### config.mk
export PLATFORM = ihp-sg13g2
export DESIGN_NAME = alu_power_management
export DESIGN_NICKNAME = d
export VERILOG_FILES = /design/src/rtl/alu_power_management.sv
export SDC_FILE = /design/constraint.sdc
export NUM_CORES = 1
export LEC_CHECK = 0
export BUFFER_PORTS_ARGS = -buffer_cell sg13g2_buf_4
export CORE_MARGIN = 20
export CORE_UTILIZATION = 50
export CTS_CLUSTER_SIZE = 4
export DETAILED_ROUTE_END_ITERATION = 10
export GPL_TIMING_DRIVEN = 0
export PLACE_DENSITY = 0.81
export RECOVER_POWER = 50
export SLEW_MARGIN = 20
export SYNTH_ARGS = -nofsm -noshare
export SYNTH_HDL_FRONTEND = slang
export SYNTH_SLANG_ARGS = --single-unit
### constraint.sdc
create_clock -name clk -period 0.9 [get_ports clk]
set_input_delay 0.09 -clock clk [delete_from_list [all_inputs] [get_ports clk]]
set_output_delay 0.09 -clock clk [all_outputs]
set_load 0.01 [all_outputs]
### src/rtl/alu_power_management.sv
// ALU with S3 operand save and hold control, plus a power-management sequencer.
// The sequencer asserts gate/clamp/reset/power-off in order and releases them in reverse.

module alu (
    input  logic       clk,
    input  logic       reset,
    input  logic [3:0] a,
    input  logic [3:0] b,
    input  logic [1:0] opcode,
    input  logic       s3_state,
    input  logic       idle,
    input  logic       interrupt,
    output logic [3:0] result,
    output logic [3:0] saved_a,
    output logic [3:0] saved_b,
    output logic [1:0] saved_opcode
);
    logic [3:0] result_q, result_d;
    logic [3:0] saved_a_q, saved_a_d;
    logic [3:0] saved_b_q, saved_b_d;
    logic [1:0] saved_opcode_q, saved_opcode_d;

    // Next result only when not saving or held; S3 save captures operands every edge.
    always_comb begin
        result_d       = result_q;
        saved_a_d      = saved_a_q;
        saved_b_d      = saved_b_q;
        saved_opcode_d = saved_opcode_q;
        if (!s3_state && !idle && !interrupt) begin
            case (opcode)
                2'b00:   result_d = a + b;
                2'b01:   result_d = a - b;
                2'b10:   result_d = a & b;
                default: result_d = a | b;
            endcase
        end
        if (s3_state) begin
            saved_a_d      = a;
            saved_b_d      = b;
            saved_opcode_d = opcode;
        end
    end

    // Register stage with synchronous reset overriding all controls.
    always_ff @(posedge clk) begin
        if (reset) begin
            result_q       <= '0;
            saved_a_q      <= '0;
            saved_b_q      <= '0;
            saved_opcode_q <= '0;
        end else begin
            result_q       <= result_d;
            saved_a_q      <= saved_a_d;
            saved_b_q      <= saved_b_d;
            saved_opcode_q <= saved_opcode_d;
        end
    end

    assign result       = result_q;
    assign saved_a      = saved_a_q;
    assign saved_b      = saved_b_q;
    assign saved_opcode = saved_opcode_q;
endmodule

module power_management (
    input  logic clk,
    input  logic reset,
    input  logic idle,
    input  logic interrupt,
    output logic clk_gate,
    output logic iso_clampn_deassert,
    output logic reset_assert,
    output logic pg_down
);
    typedef enum logic [2:0] {
        ACTIVE,
        GATED,
        ISO,
        RST,
        PD,
        WAKE1,
        WAKE2,
        WAKE3
    } state_t;

    state_t state_q, state_d;

    // Next-state: entry and wake sequences run to completion once started.
    always_comb begin
        state_d = state_q;
        case (state_q)
            ACTIVE:  if (idle) state_d = GATED;
            GATED: begin
                if (!idle)          state_d = ACTIVE;
                else if (interrupt) state_d = ISO;
            end
            ISO:     state_d = RST;
            RST:     state_d = PD;
            PD:      if (!idle) state_d = WAKE1;
            WAKE1:   state_d = WAKE2;
            WAKE2:   state_d = WAKE3;
            WAKE3:   state_d = ACTIVE;
            default: state_d = ACTIVE;
        endcase
    end

    // State register with synchronous reset to ACTIVE.
    always_ff @(posedge clk) begin
        if (reset) state_q <= ACTIVE;
        else       state_q <= state_d;
    end

    // Moore output decode from the registered state only.
    always_comb begin
        clk_gate            = 1'b0;
        iso_clampn_deassert = 1'b0;
        reset_assert        = 1'b0;
        pg_down             = 1'b0;
        case (state_q)
            GATED, WAKE3: clk_gate = 1'b1;
            ISO, WAKE2: begin
                clk_gate            = 1'b1;
                iso_clampn_deassert = 1'b1;
            end
            RST, WAKE1: begin
                clk_gate            = 1'b1;
                iso_clampn_deassert = 1'b1;
                reset_assert        = 1'b1;
            end
            PD: begin
                clk_gate            = 1'b1;
                iso_clampn_deassert = 1'b1;
                reset_assert        = 1'b1;
                pg_down             = 1'b1;
            end
            default: ;
        endcase
    end
endmodule

module alu_power_management (
    input  logic       clk,
    input  logic       reset,
    input  logic [3:0] a,
    input  logic [3:0] b,
    input  logic [1:0] opcode,
    input  logic       s3_state,
    input  logic       idle,
    input  logic       interrupt,
    output logic [3:0] result,
    output logic [3:0] saved_a,
    output logic [3:0] saved_b,
    output logic [1:0] saved_opcode,
    output logic       clk_gate,
    output logic       iso_clampn_deassert,
    output logic       reset_assert,
    output logic       pg_down
);
    alu u_alu (
        .clk          (clk),
        .reset        (reset),
        .a            (a),
        .b            (b),
        .opcode       (opcode),
        .s3_state     (s3_state),
        .idle         (idle),
        .interrupt    (interrupt),
        .result       (result),
        .saved_a      (saved_a),
        .saved_b      (saved_b),
        .saved_opcode (saved_opcode)
    );

    power_management u_pm (
        .clk                 (clk),
        .reset               (reset),
        .idle                (idle),
        .interrupt           (interrupt),
        .clk_gate            (clk_gate),
        .iso_clampn_deassert (iso_clampn_deassert),
        .reset_assert        (reset_assert),
        .pg_down             (pg_down)
    );
endmodule

---- Word level (Yosys, flattened, before mapping) ----
Cells that the tools add are included.
operators by class
  shifts and indexed selects .............. 0
  equality and inequality tests ........... 12
  reductions and logical operators ........ 11
  add/sub/neg operators ................... 2
  $lt $le $gt $ge ......................... 0
  $mul .................................... 0
  div/mod/pow operators ................... 0
  multiplexer cells ....................... 10
  bitwise gates (word level) .............. 2
operator list
  kind                  number
  $pmux W3 S8           1
  $eq A3 B3 Y1 const B  4
  $mux W3               4
  $pmux W4 S3           1
  $reduce_or A7 Y1      1
  $eq A3 B2 Y1 const B  2
  $reduce_or A5 Y1      1
  $add A4 B4 Y4         1
  $and A4 B4 Y4         1
  $mux W1               4
  $ne A2 B2 Y1 const B  2
  $or A4 B4 Y4          1
  $sub A4 B4 Y4         1
  $eq A3 B1 Y1 const B  1
  $logic_not A1 Y1      3
  $logic_not A3 Y1      1
  $ne A3 B3 Y1 const B  1
  $reduce_and A3 Y1     1
  $reduce_or A3 Y1      1
  $eq A2 B1 Y1 const B  1
  $eq A2 B2 Y1 const B  1
  $logic_and A1 B1 Y1   2
  $logic_not A2 Y1      1
storage, ports and cells
  memories ................................ 0
  logic and storage cells ................. 42
  output and inout port bits .............. 18
  bits in writable memories ............... 0
  bits in latches ......................... 0
  ROM bits ................................ 0
  bits in registers ....................... 17
  input port bits ......................... 15

---- Longest topological paths before layout ----
Gate-level depths: netlist of run 1.
  depth in word-level cells ............... 3
  mapped depth ............................ 8

---- Cells and area by module ----
From an unflattened synthesis of run 1, not the netlist that was laid out.
second synthesis, totals
  cells, all modules ...................... 131
  area total of the unflattened synthesis .. 1955.8 sq um
modules (own cells, without submodules)
  module            cells an instance  instances  area each (sq um)  sequential area each (sq um)
  alu               106                1          1627.4             685.8
  power_management  25                 1          328.4              147.0

---- Worst setup path before layout of run 1 ----
No wires, ideal clock.
  kind .................................... in2reg
  start point ............................. input port opcode[1]
  end point ............................... register u_alu.result_q[2] (netlist: u_alu.result[2])
  stages on the path ...................... 8
  setup slack ............................. -48 ps
  arrival ................................. 819 ps
  library setup time ...................... 129 ps
  buffers on the path ..................... 2
  data required time ...................... 771 ps
  cells stage by stage .................... buf_8 nand2b_2 nand3_1 and2_1 buf_8 a21o_1 nand4_1 o21ai_1
between the ends
  word-level cells in the longest chain between the ends .. 2
  elaborated cells on any way between the ends .. 4
  those cells by class .................... 2 x eq/ne; 1 x mux; 1 x reduce/logical
RTL lines
  what                                        line  text
  start: declaration                          146   input logic [1:0] opcode,
  $eq A2 B2 Y1, or another cell as far along  30    case (opcode)
  $pmux W4 S3 (*)                             30
  end signal: assignment                      52    result_q <= result_d;
  end: declaration                            18    logic [3:0] result_q, result_d;
Mark *: on every way between the ends. The rest lies on a longest branch, timed or not.
A chain may end at the register's enable or synchronous reset.

---- Final worst setup path of run 1 ----
Same ends and word-level chain as after synthesis.

==> results of run 1 <==
worst max-delay path, cell delays in order:
cell and delay [ns]:
sg13g2_buf_16 0.06, sg13g2_buf_16 0.07, sg13g2_nand2b_2 0.11, sg13g2_nand3_1 0.10, sg13g2_and2_1 0.13, sg13g2_buf_8 0.08, sg13g2_a21o_1 0.10, sg13g2_nand4_1 0.12
sg13g2_o21ai_1 0.10
sequential cells by signal (all words and copies together) (netlist names):
| name | count |
|---|---|
| u_alu.result | 4 |
| u_alu.saved_a | 4 |
| u_alu.saved_b | 4 |
| u_pm.state_q | 3 |
| u_alu.saved_opcode | 2 |
power by group through the flow:
stage	Clock, mW	Sequential, mW	Combinational (mW)
after global routing	0.337	1.07	0.401
after floorplan	0	1.09	0.189
after global placement	0	1.09	0.304
after detailed placement	0	1.09	0.326
final	0.304	1.07	0.368
after CTS	0.308	1.07	0.337
cells in the mapped netlist:
cell	number
sg13g2_nand4_1	6
sg13g2_nand3_1	12
sg13g2_a21o_1	1
sg13g2_buf_8	3
sg13g2_buf_2	2
sg13g2_mux2_1	1
sg13g2_nor3_1	9
sg13g2_or2_1	1
sg13g2_and4_1	1
sg13g2_nor4_1	3
sg13g2_buf_4	1
sg13g2_dfrbpq_1	17
sg13g2_a22oi_1	1
sg13g2_or3_1	5
sg13g2_and2_1	3
sg13g2_a21oi_1	23
sg13g2_o21ai_1	21
sg13g2_tiehi	1
sg13g2_xnor2_1	2
sg13g2_nand2_1	20
sg13g2_nand2_2	1
sg13g2_nor2_1	10
sg13g2_a221oi_1	2
sg13g2_and3_1	3
sg13g2_nand2b_1	13
sg13g2_or4_1	1
sg13g2_inv_1	8
sg13g2_nand2b_2	1
sg13g2_xor2_1	1
sg13g2_buf_1	7
final cells by class:
cell class              count  area share
flip-flops and latches     17       0.261
repair buffers             47       0.182
tie cells                  17      0.0385
inverters                   8      0.0153
clock buffers               5      0.0142
clock inverters             3     0.00510
multi-input cells         141       0.424
plain buffers              13      0.0595
how the worst min path moves through the flow:
stage | from | end | slack, ns | depth (start not counted)
detailed placement | opcode[1] | u_alu.saved_opcode[1] | 0.27 | 3
global route | idle | u_pm.state_q[0] | 0.08 | 3
finish | idle | u_pm.state_q[0] | 0.08 | 3
CTS | opcode[1] | u_alu.saved_opcode[1] | 0.08 | 3
global placement | opcode[1] | u_alu.saved_opcode[1] | 0.28 | 3
floorplan | a[1] | u_alu.saved_a[1] | 0.20 | 2
metal layers:
layer	GRT usage	share of wire	vias to the layer above
Metal1	-	-	771
Metal2	0.200	0.54	683
Metal3	0.0941	0.38	86
Metal4	0.00322	0.073	2
Metal5	0	0.00033	-
cell families after synthesis:
group | after synthesis | synth area share
simple gates | 89 | 0.345
xor+xnor | 3 | 0.0184
flops | 17 | 0.352
compound gates | 48 | 0.191
other cells | 1 | 0.00307
mux | 1 | 0.00766
buf+inv | 21 | 0.0835
repair_timing:
| item | 4_1_cts | 5_1_grt |
|---|---|---|
| setup buffers | 3 | 7 |
| gates resized for setup | 6 | 19 |
| hold buffers | 0 | 0 |
| endpoints found under the setup margin | 3 | 5 |
| pin swaps | 0 | 10 |
==> flow_summary.rst, run 1 <==
.. list-table::
   :header-rows: 1

   * - Metric
     - Value
   * - Run status
     - finished clean
   * - Worst Path Arrival
     - 0.96 ns
   * - Clock buffers created by TritonCTS
     - 5
   * - Maximum number of pins on one net before global-route repair
     - 9
   * - Post-synth top area cell
     - sg13g2_dfrbpq_1
   * - Internal Dissipation
     - between 1 and 1.5 mW
   * - Synth Warn #
     - 1
   * - Unrepaired setup endpoints after global routing
     - yes
   * - Critical Path Source Type
     - input pin
   * - Pins Over Slew Limit
     - 0
   * - # H-tree levels
     - 2
   * - Final weighted congestion in routability-driven placement
     - 0.529
   * - Required time of the critical path
     - approximately 0.97 ns
   * - DRC Markers
     - 0
   * - Commonest cells after routing, fill and taps aside
     - sg13g2_buf_1 (25), sg13g2_buf_4 (22), sg13g2_o21ai_1 (21), sg13g2_a21oi_1 (21), sg13g2_nand2_1 (19)
   * - Cell row count
     - 17
   * - Min Hold Slack
     - 0.0829 ns
   * - Setup slack after placement
     - -0.365 ns
   * - Mean number of vias per cell
     - 6.14
   * - Critical Path Start
     - opcode[1]
   * - Number of synthesized register bits
     - 17
   * - Layout Skew
     - 0.00739 ns
   * - Overall die width
     - approximately 110 um
   * - Worst-path fanout max
     - 6
   * - Bufs on Longest Clock Path
     - 2
   * - Antenna Nets Post-Route
     - 0
   * - Sum of Metal4 wire segment lengths after detailed routing
     - about 450 um
   * - Worst reg2reg path depth
     - 6
   * - Synthesized area divided by synthesized cell count
     - roughly 13 um2
   * - Min Clock Period, post-route
     - between 0.8 and 0.9 ns
   * - Number of detailed-route iterations in the first pass
     - 4
   * - Die footprint
     - 0.0118 mm2
   * - Reg2Reg Launch Point
     - u_pm.state_q[1]
   * - Layout overhead on the synthesized area
     - 35.3%
   * - Combinational power share
     - 0.211
   * - Ports placed on the boundary
     - 33
   * - Well-Tap Cells
     - 0
   * - Routed WL per cell
     - between 20 and 25 um
   * - Inserted Diodes
     - 0
   * - Sequential fraction of design power
     - 0.615
   * - Via count of the first global-routing pass
     - ~1500
   * - Antenna violations before repair
     - 0
   * - Maximum resistive drop on vdd
     - approximately 5.6 mV
   * - Share of the cycle needed by the critical path after routing
     - 0.991
   * - Detailed-routed wire length on Metal3
     - about 2300 um
   * - Height of the chip
     - 109 um
   * - Actual transition at the worst max-transition pin
     - just under 0.3 ns
   * - Synth unique cells
     - 30
   * - Total power density per cell area
     - 544 mW/mm2
   * - Number of standard cells in the layout, taps in and fillers out
     - around 250
   * - Max cap viols
     - 0
   * - Number of nets at the end of the flow
     - between 200 and 300
   * - Standby leakage power
     - just under 100 nW
   * - Share of power burned in the clock network
     - 0.174
   * - Utilization after layout
     - 0.726
   * - Cell count after placement
     - 233
   * - Number of instances in the synthesized netlist
     - between 150 and 200
   * - Gr ovfl total
     - 0
   * - Kind of capture point of the worst setup path
     - flip-flop
   * - Worst-Skew Late Latency
     - around 0.20 ns
   * - Crit path kind
     - input pin to flip-flop
   * - Seq/Total Area, Yosys
     - 0.352
   * - DRC marker count from the first detailed-route iteration
     - ~150
   * - Number of max-fanout violations in the final report
     - 0
   * - Switching power total
     - 390 uW
   * - Total clock sinks
     - 17
   * - Dpl cell area
     - approximately 0.0030 mm2
   * - R2r endpoint
     - u_pm.state_q[0]
   * - Fin. Hold Viols
     - 0
   * - Routed Metal2 length
     - about 3300 um
   * - Total GRT Usage
     - 0.0708
   * - Clock-pin slew reported for the worst setup and hold paths after clock tree synthesis
     - around 0.070 ns
   * - Root buffer cell
     - sg13g2_buf_2
   * - Fraction of layout cells with a size suffix above 1
     - 0.203
   * - Type of the most critical hold path
     - input pin to flip-flop
   * - Core outline area
     - roughly 0.0044 mm2
   * - Switching Share
     - 0.224
   * - Syn Std Cell Area
     - between 0.002 and 0.0025 mm2
   * - Timing-limited maximum frequency
     - roughly 1100 MHz
   * - Starting density of the core
     - 0.537
   * - Layout filler cell count
     - roughly 210
   * - Final-report setup violation count
     - 0
   * - Total negative slack for setup checks
     - 0 ns
   * - Max_slew headroom
     - 0.882
   * - Total Power
     - ~1.7 mW
   * - Area share of the leading cell type in the synthesized netlist
     - 0.352
   * - Area contributors post-synth
     - sg13g2_dfrbpq_1 (35%), sg13g2_a21oi_1 (8.8%), sg13g2_o21ai_1 (8.0%)
   * - Clock tree from TritonCTS
     - built
   * - Post-layout worst setup margin
     - roughly 0.0085 ns
   * - Vias after detailed routing
     - 1542
   * - Routed WL
     - between 6000 and 7000 um
   * - Final design area excluding fillers
     - about 0.0032 mm2
   * - Wire length of the first global-routing pass
     - approximately 9500 um
   * - Leading cell type in the layout, fill and taps excluded
     - sg13g2_buf_1
   * - Area of combinational cells with multiple inputs
     - about 0.0014 mm2
   * - Area occupied by registers
     - roughly 840 um2
   * - R2R setup slack
     - about 0.090 ns
   * - Half-perimeter wire length after detailed placement
     - between 4000 and 5000 um
   * - Worst setup path end
     - u_alu.result[2]
   * - Input/output buffers
     - 27
No activity file was read; power rests on OpenSTA's default activity.
==> run 2, diff against run 1 <==
--- a/config.mk
+++ b/config.mk
@@ -13,6 +13,7 @@
 export GPL_TIMING_DRIVEN = 0
 export PLACE_DENSITY = 0.81
 export RECOVER_POWER = 50
+export SETUP_SLACK_MARGIN = 0.15
 export SLEW_MARGIN = 20
 export SYNTH_ARGS = -nofsm -noshare
 export SYNTH_HDL_FRONTEND = slang
==> flow_summary.rst, run 2 (synthesized netlist as in run 1, its figures left out) <==
.. list-table::
   :header-rows: 1

   * - Metric
     - Value
   * - Run status
     - finished with violations
   * - Failing checks
     - negative setup slack
   * - Total clock sinks
     - 17
   * - Commonest cells after routing, fill and taps aside
     - sg13g2_buf_1 (31), sg13g2_o21ai_1 (21), sg13g2_a21oi_1 (21), sg13g2_buf_4 (21), sg13g2_tiehi (17)
   * - Half-perimeter wire length after detailed placement
     - roughly 4500 um
   * - Layout filler cell count
     - 176
   * - Utilization after layout
     - 0.805
   * - Final weighted congestion in routability-driven placement
     - 0.523
   * - Routed WL
     - ~7000 um
   * - Dpl cell area
     - between 0.002 and 0.003 mm2
   * - Layout Skew
     - 0.00237 ns
   * - Starting density of the core
     - 0.537
   * - Worst-path fanout max
     - 6
   * - Unrepaired setup endpoints after global routing
     - yes
   * - Cell count after placement
     - 233
   * - R2r endpoint
     - u_pm.state_q[0]
   * - Share of the cycle needed by the critical path after routing
     - 1.00
   * - Max cap viols
     - 0
   * - Kind of capture point of the worst setup path
     - primary output
   * - Bufs on Longest Clock Path
     - 2
   * - Crit path kind
     - flip-flop to primary output
   * - Cell row count
     - 17
   * - Critical Path Source Type
     - flip-flop
   * - Final design area excluding fillers
     - between 0.003 and 0.004 mm2
   * - Antenna violations before repair
     - 0
   * - Timing-limited maximum frequency
     - 1110 MHz
   * - Min Clock Period, post-route
     - between 0.9 and 1 ns
   * - Actual transition at the worst max-transition pin
     - between 0.2 and 0.3 ns
   * - Clock tree from TritonCTS
     - built
   * - Inserted Diodes
     - 0
   * - Required time of the critical path
     - ~0.81 ns
   * - Clock buffers created by TritonCTS
     - 5
   * - Mean number of vias per cell
     - 6.44
   * - Total GRT Usage
     - 0.0769
   * - Core outline area
     - 0.00441 mm2
   * - Via count of the first global-routing pass
     - 1594
   * - Reg2Reg Launch Point
     - u_pm.state_q[0]
   * - Leading cell type in the layout, fill and taps excluded
     - sg13g2_buf_1
   * - Setup slack after placement
     - -0.373 ns
   * - # H-tree levels
     - 2
   * - Number of nets at the end of the flow
     - roughly 280
   * - Ports placed on the boundary
     - 33
   * - Number of max-fanout violations in the final report
     - 0
   * - Height of the chip
     - between 100 and 150 um
   * - Root buffer cell
     - sg13g2_buf_2
   * - Type of the most critical hold path
     - input pin to flip-flop
   * - Critical Path Start
     - u_pm.state_q[1]
   * - Input/output buffers
     - 27
   * - Worst Path Arrival
     - roughly 0.8 ns
   * - Total power density per cell area
     - 511 mW/mm2
   * - Vias after detailed routing
     - 1739
   * - Maximum number of pins on one net before global-route repair
     - 9
   * - Die footprint
     - roughly 0.012 mm2
   * - Overall die width
     - ~110 um
   * - Max_slew headroom
     - 0.888
   * - Pins Over Slew Limit
     - 0
   * - Well-Tap Cells
     - 0
   * - Clock-pin slew reported for the worst setup and hold paths after clock tree synthesis
     - around 0.06 ns
   * - Routed WL per cell
     - between 20 and 30 um
   * - Number of detailed-route iterations in the first pass
     - 4
   * - Post-layout worst setup margin
     - -0.000898 ns
   * - DRC Markers
     - 0
   * - Fin. Hold Viols
     - 0
   * - Min Hold Slack
     - between 0.08 and 0.09 ns
   * - Maximum resistive drop on vdd
     - 5.27 mV
   * - Wire length of the first global-routing pass
     - around 10000 um
   * - Layout overhead on the synthesized area
     - 49.9%
   * - Final-report setup violation count
     - 1
   * - Number of standard cells in the layout, taps in and fillers out
     - 270
   * - R2R setup slack
     - roughly 0.11 ns
   * - Standby leakage power
     - approximately 86 nW
   * - Worst setup path end
     - iso_clampn_deassert
   * - Worst-Skew Late Latency
     - about 0.19 ns
   * - Antenna Nets Post-Route
     - 0
   * - DRC marker count from the first detailed-route iteration
     - around 220
   * - Fraction of layout cells with a size suffix above 1
     - 0.256
   * - Gr ovfl total
     - 0
   * - Worst reg2reg path depth
     - 5
==> run 2: cell count changes in the layout (fill, tap and decap cells not counted), sizes merged <==
cell	delta
buf	+16
dlygate4sd2	+3
==> run 2: timing repair <==
action                                  CTS  global route
hold buffers                              0             0
setup buffers                            20             9
endpoints found under the setup margin    7            10
hold endpoints to repair                  0             0
pin swaps                                19            16
gates resized for setup                  32            18
==> run 2: where the power goes <==
group / total [mW] / internal [mW] / switching [mW]
logic: 0.435 / 0.218 / 0.217
clock network: 0.306 / 0.120 / 0.185
registers: 1.07 / 1.06 / 0.0143
total: 1.81 / 1.40 / 0.416
==> run 2: layout make-up <==
cell class	count	area (um2)	area share
Multi-Input combinational cell	141	1390	0.391
Timing Repair Buffer	66	867	0.244
Sequential cell	17	838	0.236
Buffer	13	218	0.0613
Tie cell	17	123	0.0348
Inverter	8	54.4	0.0153
Clock buffer	5	45.4	0.0128
Clock inverter	3	16.3	0.00460
==> run 2: per-layer routing <==
| layer | routed length (um) | GRT usage | vias to the layer above |
|---|---|---|---|
| Metal1 | - | - | 809 |
| Metal2 | 3680 | 0.213 | 809 |
| Metal3 | 2710 | 0.102 | 119 |
| Metal5 | 8 | 0 | - |
| Metal4 | 763 | 0.00764 | 2 |
==> run 2: how the worst min path moves through the flow <==
stage | end | slack, ns | cells after the start | from
6_report | u_alu.saved_b[3] | 0.09 | 3 | b[3]
5_1_grt | u_alu.saved_b[3] | 0.06 | 3 | b[3]
4_1_cts | u_alu.saved_b[3] | 0.08 | 3 | b[3]
3_5_place_dp | u_alu.result[2] | 0.29 | 2 | u_alu.result[2]
3_3_place_gp | u_alu.saved_opcode[1] | 0.28 | 3 | opcode[1]
2_1_floorplan | u_alu.saved_a[1] | 0.20 | 2 | a[1]
==> run 2: critical path, cell delays in order (launching register included) <==
cell	delay, ns
sg13g2_dfrbpq_2	0.23
sg13g2_buf_2	0.09
sg13g2_inv_2	0.04
sg13g2_o21ai_1	0.12
sg13g2_buf_4	0.14
==> run 2: per-stage QoR <==
step,setup TNS [ns],total power [mW]
final,-0.000898,1.81
after global routing,-0.178,1.88
after CTS,0,1.77
after detailed placement,-0.900,1.42
after global placement,-0.301,1.39
after floorplan,-0.0621,1.28
==> run 3, diff against run 2 <==
--- a/config.mk
+++ b/config.mk
@@ -11,7 +11,7 @@
 export CTS_CLUSTER_SIZE = 4
 export DETAILED_ROUTE_END_ITERATION = 10
 export GPL_TIMING_DRIVEN = 0
-export PLACE_DENSITY = 0.81
+export PLACE_DENSITY = 0.76
 export RECOVER_POWER = 50
 export SETUP_SLACK_MARGIN = 0.15
 export SLEW_MARGIN = 20
==> constraint.sdc (replaced) <==
create_clock -name clk -period 1.05 [get_ports clk]
set_input_delay 0.105 -clock clk [delete_from_list [all_inputs] [get_ports clk]]
set_output_delay 0.105 -clock clk [all_outputs]
set_load 0.01 [all_outputs]
==> flow_summary.rst, run 3 (synthesized netlist as in run 1, its figures left out) <==
.. list-table::
   :header-rows: 1

   * - Metric
     - Value
   * - Fin. Hold Viols
     - 0
   * - Unrepaired setup endpoints after global routing
     - yes
   * - DRC Markers
     - 0
   * - Layout overhead on the synthesized area
     - 37.9%
   * - Metal2 Resource Use GR
     - 0.167
   * - Maximum number of pins on one net before global-route repair
     - 9
   * - Layout filler cell count
     - 221
   * - Final-report setup violation count
     - 0
   * - Worst reg2reg path depth
     - 5
   * - Post-layout worst setup margin
     - about 0.11 ns
   * - Crit-path slowest cell
     - sg13g2_nand2b_2
   * - Actual transition at the worst max-transition pin
     - roughly 0.30 ns
   * - Routed Metal2 length
     - a little over 3000 um
   * - Die footprint
     - 0.0118 mm2
   * - Antenna violations before repair
     - 0
   * - Number of detailed-route iterations in the first pass
     - 4
   * - Total GRT Usage
     - 0.0688
   * - Kind of capture point of the worst setup path
     - flip-flop
   * - Min Clock Period, post-route
     - ~0.94 ns
   * - Area of combinational cells with multiple inputs
     - between 0.001 and 0.0015 mm2
   * - Utilization after layout
     - 0.740
   * - Wire length of the first global-routing pass
     - between 9000 and 10000 um
   * - Antenna Nets Post-Route
     - 0
   * - Worst path max stage delay
     - 0.14 ns
   * - Worst-Skew Late Latency
     - between 0.15 and 0.2 ns
   * - Layout Skew
     - between 0.006 and 0.007 ns
   * - Root buffer cell
     - sg13g2_buf_2
   * - Core outline area
     - 0.00441 mm2
   * - Global routing usage on Metal4
     - 0.00885
   * - Metal3 usage in global routing
     - 0.108
   * - Number of max-fanout violations in the final report
     - 0
   * - Gr busiest metal
     - Metal2
   * - Cell row count
     - 17
   * - Pins Over Slew Limit
     - 0
   * - Run status
     - finished clean
   * - Mean number of vias per cell
     - between 5 and 6
   * - Critical path's most frequent cell
     - sg13g2_buf_16
   * - Cell depth of the worst hold path
     - 3
   * - Starting density of the core
     - 0.537
   * - Clock-pin slew reported for the worst setup and hold paths after clock tree synthesis
     - about 0.060 ns
   * - Overall die width
     - around 110 um
   * - Standby leakage power
     - a little over 90 nW
   * - Worst-path fanout max
     - 5
   * - Timing-limited maximum frequency
     - roughly 1100 MHz
   * - Max_slew headroom
     - 0.882
   * - Bufs on Longest Clock Path
     - 2
   * - Setup slack after placement
     - -0.222 ns
   * - Total clock sinks
     - 17
   * - Total power density per cell area
     - 459 mW/mm2
   * - Share of the cycle needed by the critical path after routing
     - 0.899
   * - Type of the most critical hold path
     - input pin to flip-flop
   * - Clock buffers created by TritonCTS
     - 5
   * - Required time of the critical path
     - 1.11 ns
   * - Half-perimeter wire length after detailed placement
     - roughly 4400 um
   * - Worst Path Arrival
     - 1.01 ns
   * - DRC marker count from the first detailed-route iteration
     - roughly 130
   * - Routed WL per cell
     - about 23 um
   * - Input/output buffers
     - 27
   * - Buffer and inverter count on the worst path
     - 4
   * - Vias after detailed routing
     - 1519
   * - Clock tree from TritonCTS
     - built
   * - Inserted Diodes
     - 0
   * - Number of stages on the worst setup path
     - 10
   * - Gr ovfl total
     - 0
   * - Routed WL
     - between 5000 and 6000 um
   * - Via count of the first global-routing pass
     - roughly 1600
   * - Fraction of layout cells with a size suffix above 1
     - 0.204
   * - Commonest cells after routing, fill and taps aside
     - sg13g2_buf_1 (25), sg13g2_buf_4 (23), sg13g2_a21oi_1 (22)
   * - Total Power
     - between 1 and 1.5 mW
   * - Sum of Metal4 wire segment lengths after detailed routing
     - approximately 330 um
   * - Final weighted congestion in routability-driven placement
     - slightly above 0.5
   * - Height of the chip
     - approximately 110 um
   * - Delay-heaviest family, CP
     - simple AND/OR/NAND/NOR gates
   * - Leading cell type in the layout, fill and taps excluded
     - sg13g2_buf_1
   * - Detailed-routed wire length on Metal3
     - between 2000 and 2500 um
   * - Ports placed on the boundary
     - 33
   * - Area occupied by registers
     - roughly 840 um2
   * - Cells traversed along the worst timing path
     - buf_16 > buf_16 > nand2b_2 > nand3_1 > buf_2 > nand2_2 > buf_1 > nor4_2 > a221oi_1 > nor3_1
   * - Critical Path Source Type
     - input pin
   * - Number of nets at the end of the flow
     - roughly 270
   * - Maximum resistive drop on vdd
     - between 1.5 and 2 mV
   * - Well-Tap Cells
     - 0
   * - Max cap viols
     - 0
   * - # H-tree levels
     - 2
   * - Crit path kind
     - input pin to flip-flop
[run 3: worst paths after layout]
path	start	end	slack, ns
min reg2reg	u_alu.result[2]	u_alu.result[2]	0.29
max reg2reg	u_pm.state_q[1]	u_pm.state_q[0]	0.28
min	idle	u_pm.state_q[0]	0.11
max	opcode[1]	u_alu.result[3]	0.11
[run 3: layer usage]
metal | vias to the layer above | part of all wire
Metal5 | - | 0
Metal4 | 0 | 0.057
Metal3 | 53 | 0.42
Metal2 | 690 | 0.52
Metal1 | 776 | -
[run 3: power by group]
| part | switching, mW | internal [mW] |
|---|---|---|
| registers | 0.0110 | 0.907 |
| clock network | 0.156 | 0.103 |
| logic | 0.164 | 0.158 |
[run 3: area by class of cell]
cell class	count	area share
Sequential cell	17	0.257
Timing Repair Buffer	51	0.199
Clock buffer	5	0.0139
Multi-Input combinational cell	141	0.414
Clock inverter	3	0.00500
Inverter	8	0.0144
Buffer	13	0.0583
Tie cell	17	0.0378
[run 3: metrics by stage]
step	hold slack (ns)	area, um2	cells	TNS, ns
detailed placement	0.286	2970	233	-0.431
global placement	0.288	2900	223	-0.0234
CTS	0.105	3190	248	0
floorplan	0.215	2510	196	0
global route	0.0925	3270	255	0
finish	0.114	3270	255	0
[run 3: repair_timing]
| item | 4_1_cts | 5_1_grt |
|---|---|---|
| pin swaps | 10 | 9 |
| hold buffers | 0 | 0 |
| resized for setup | 16 | 9 |
| endpoints found under the hold margin | 0 | 0 |
| setup endpoints to repair | 3 | 5 |
| setup buffers | 7 | 7 |
[run 3: worst reg2reg max path: stages (launching register included)]
cell	delay [ns]
sg13g2_dfrbpq_2	0.20
sg13g2_buf_2	0.08
sg13g2_buf_1	0.09
sg13g2_o21ai_1	0.10
sg13g2_nand3_1	0.09
sg13g2_a21oi_1	0.07
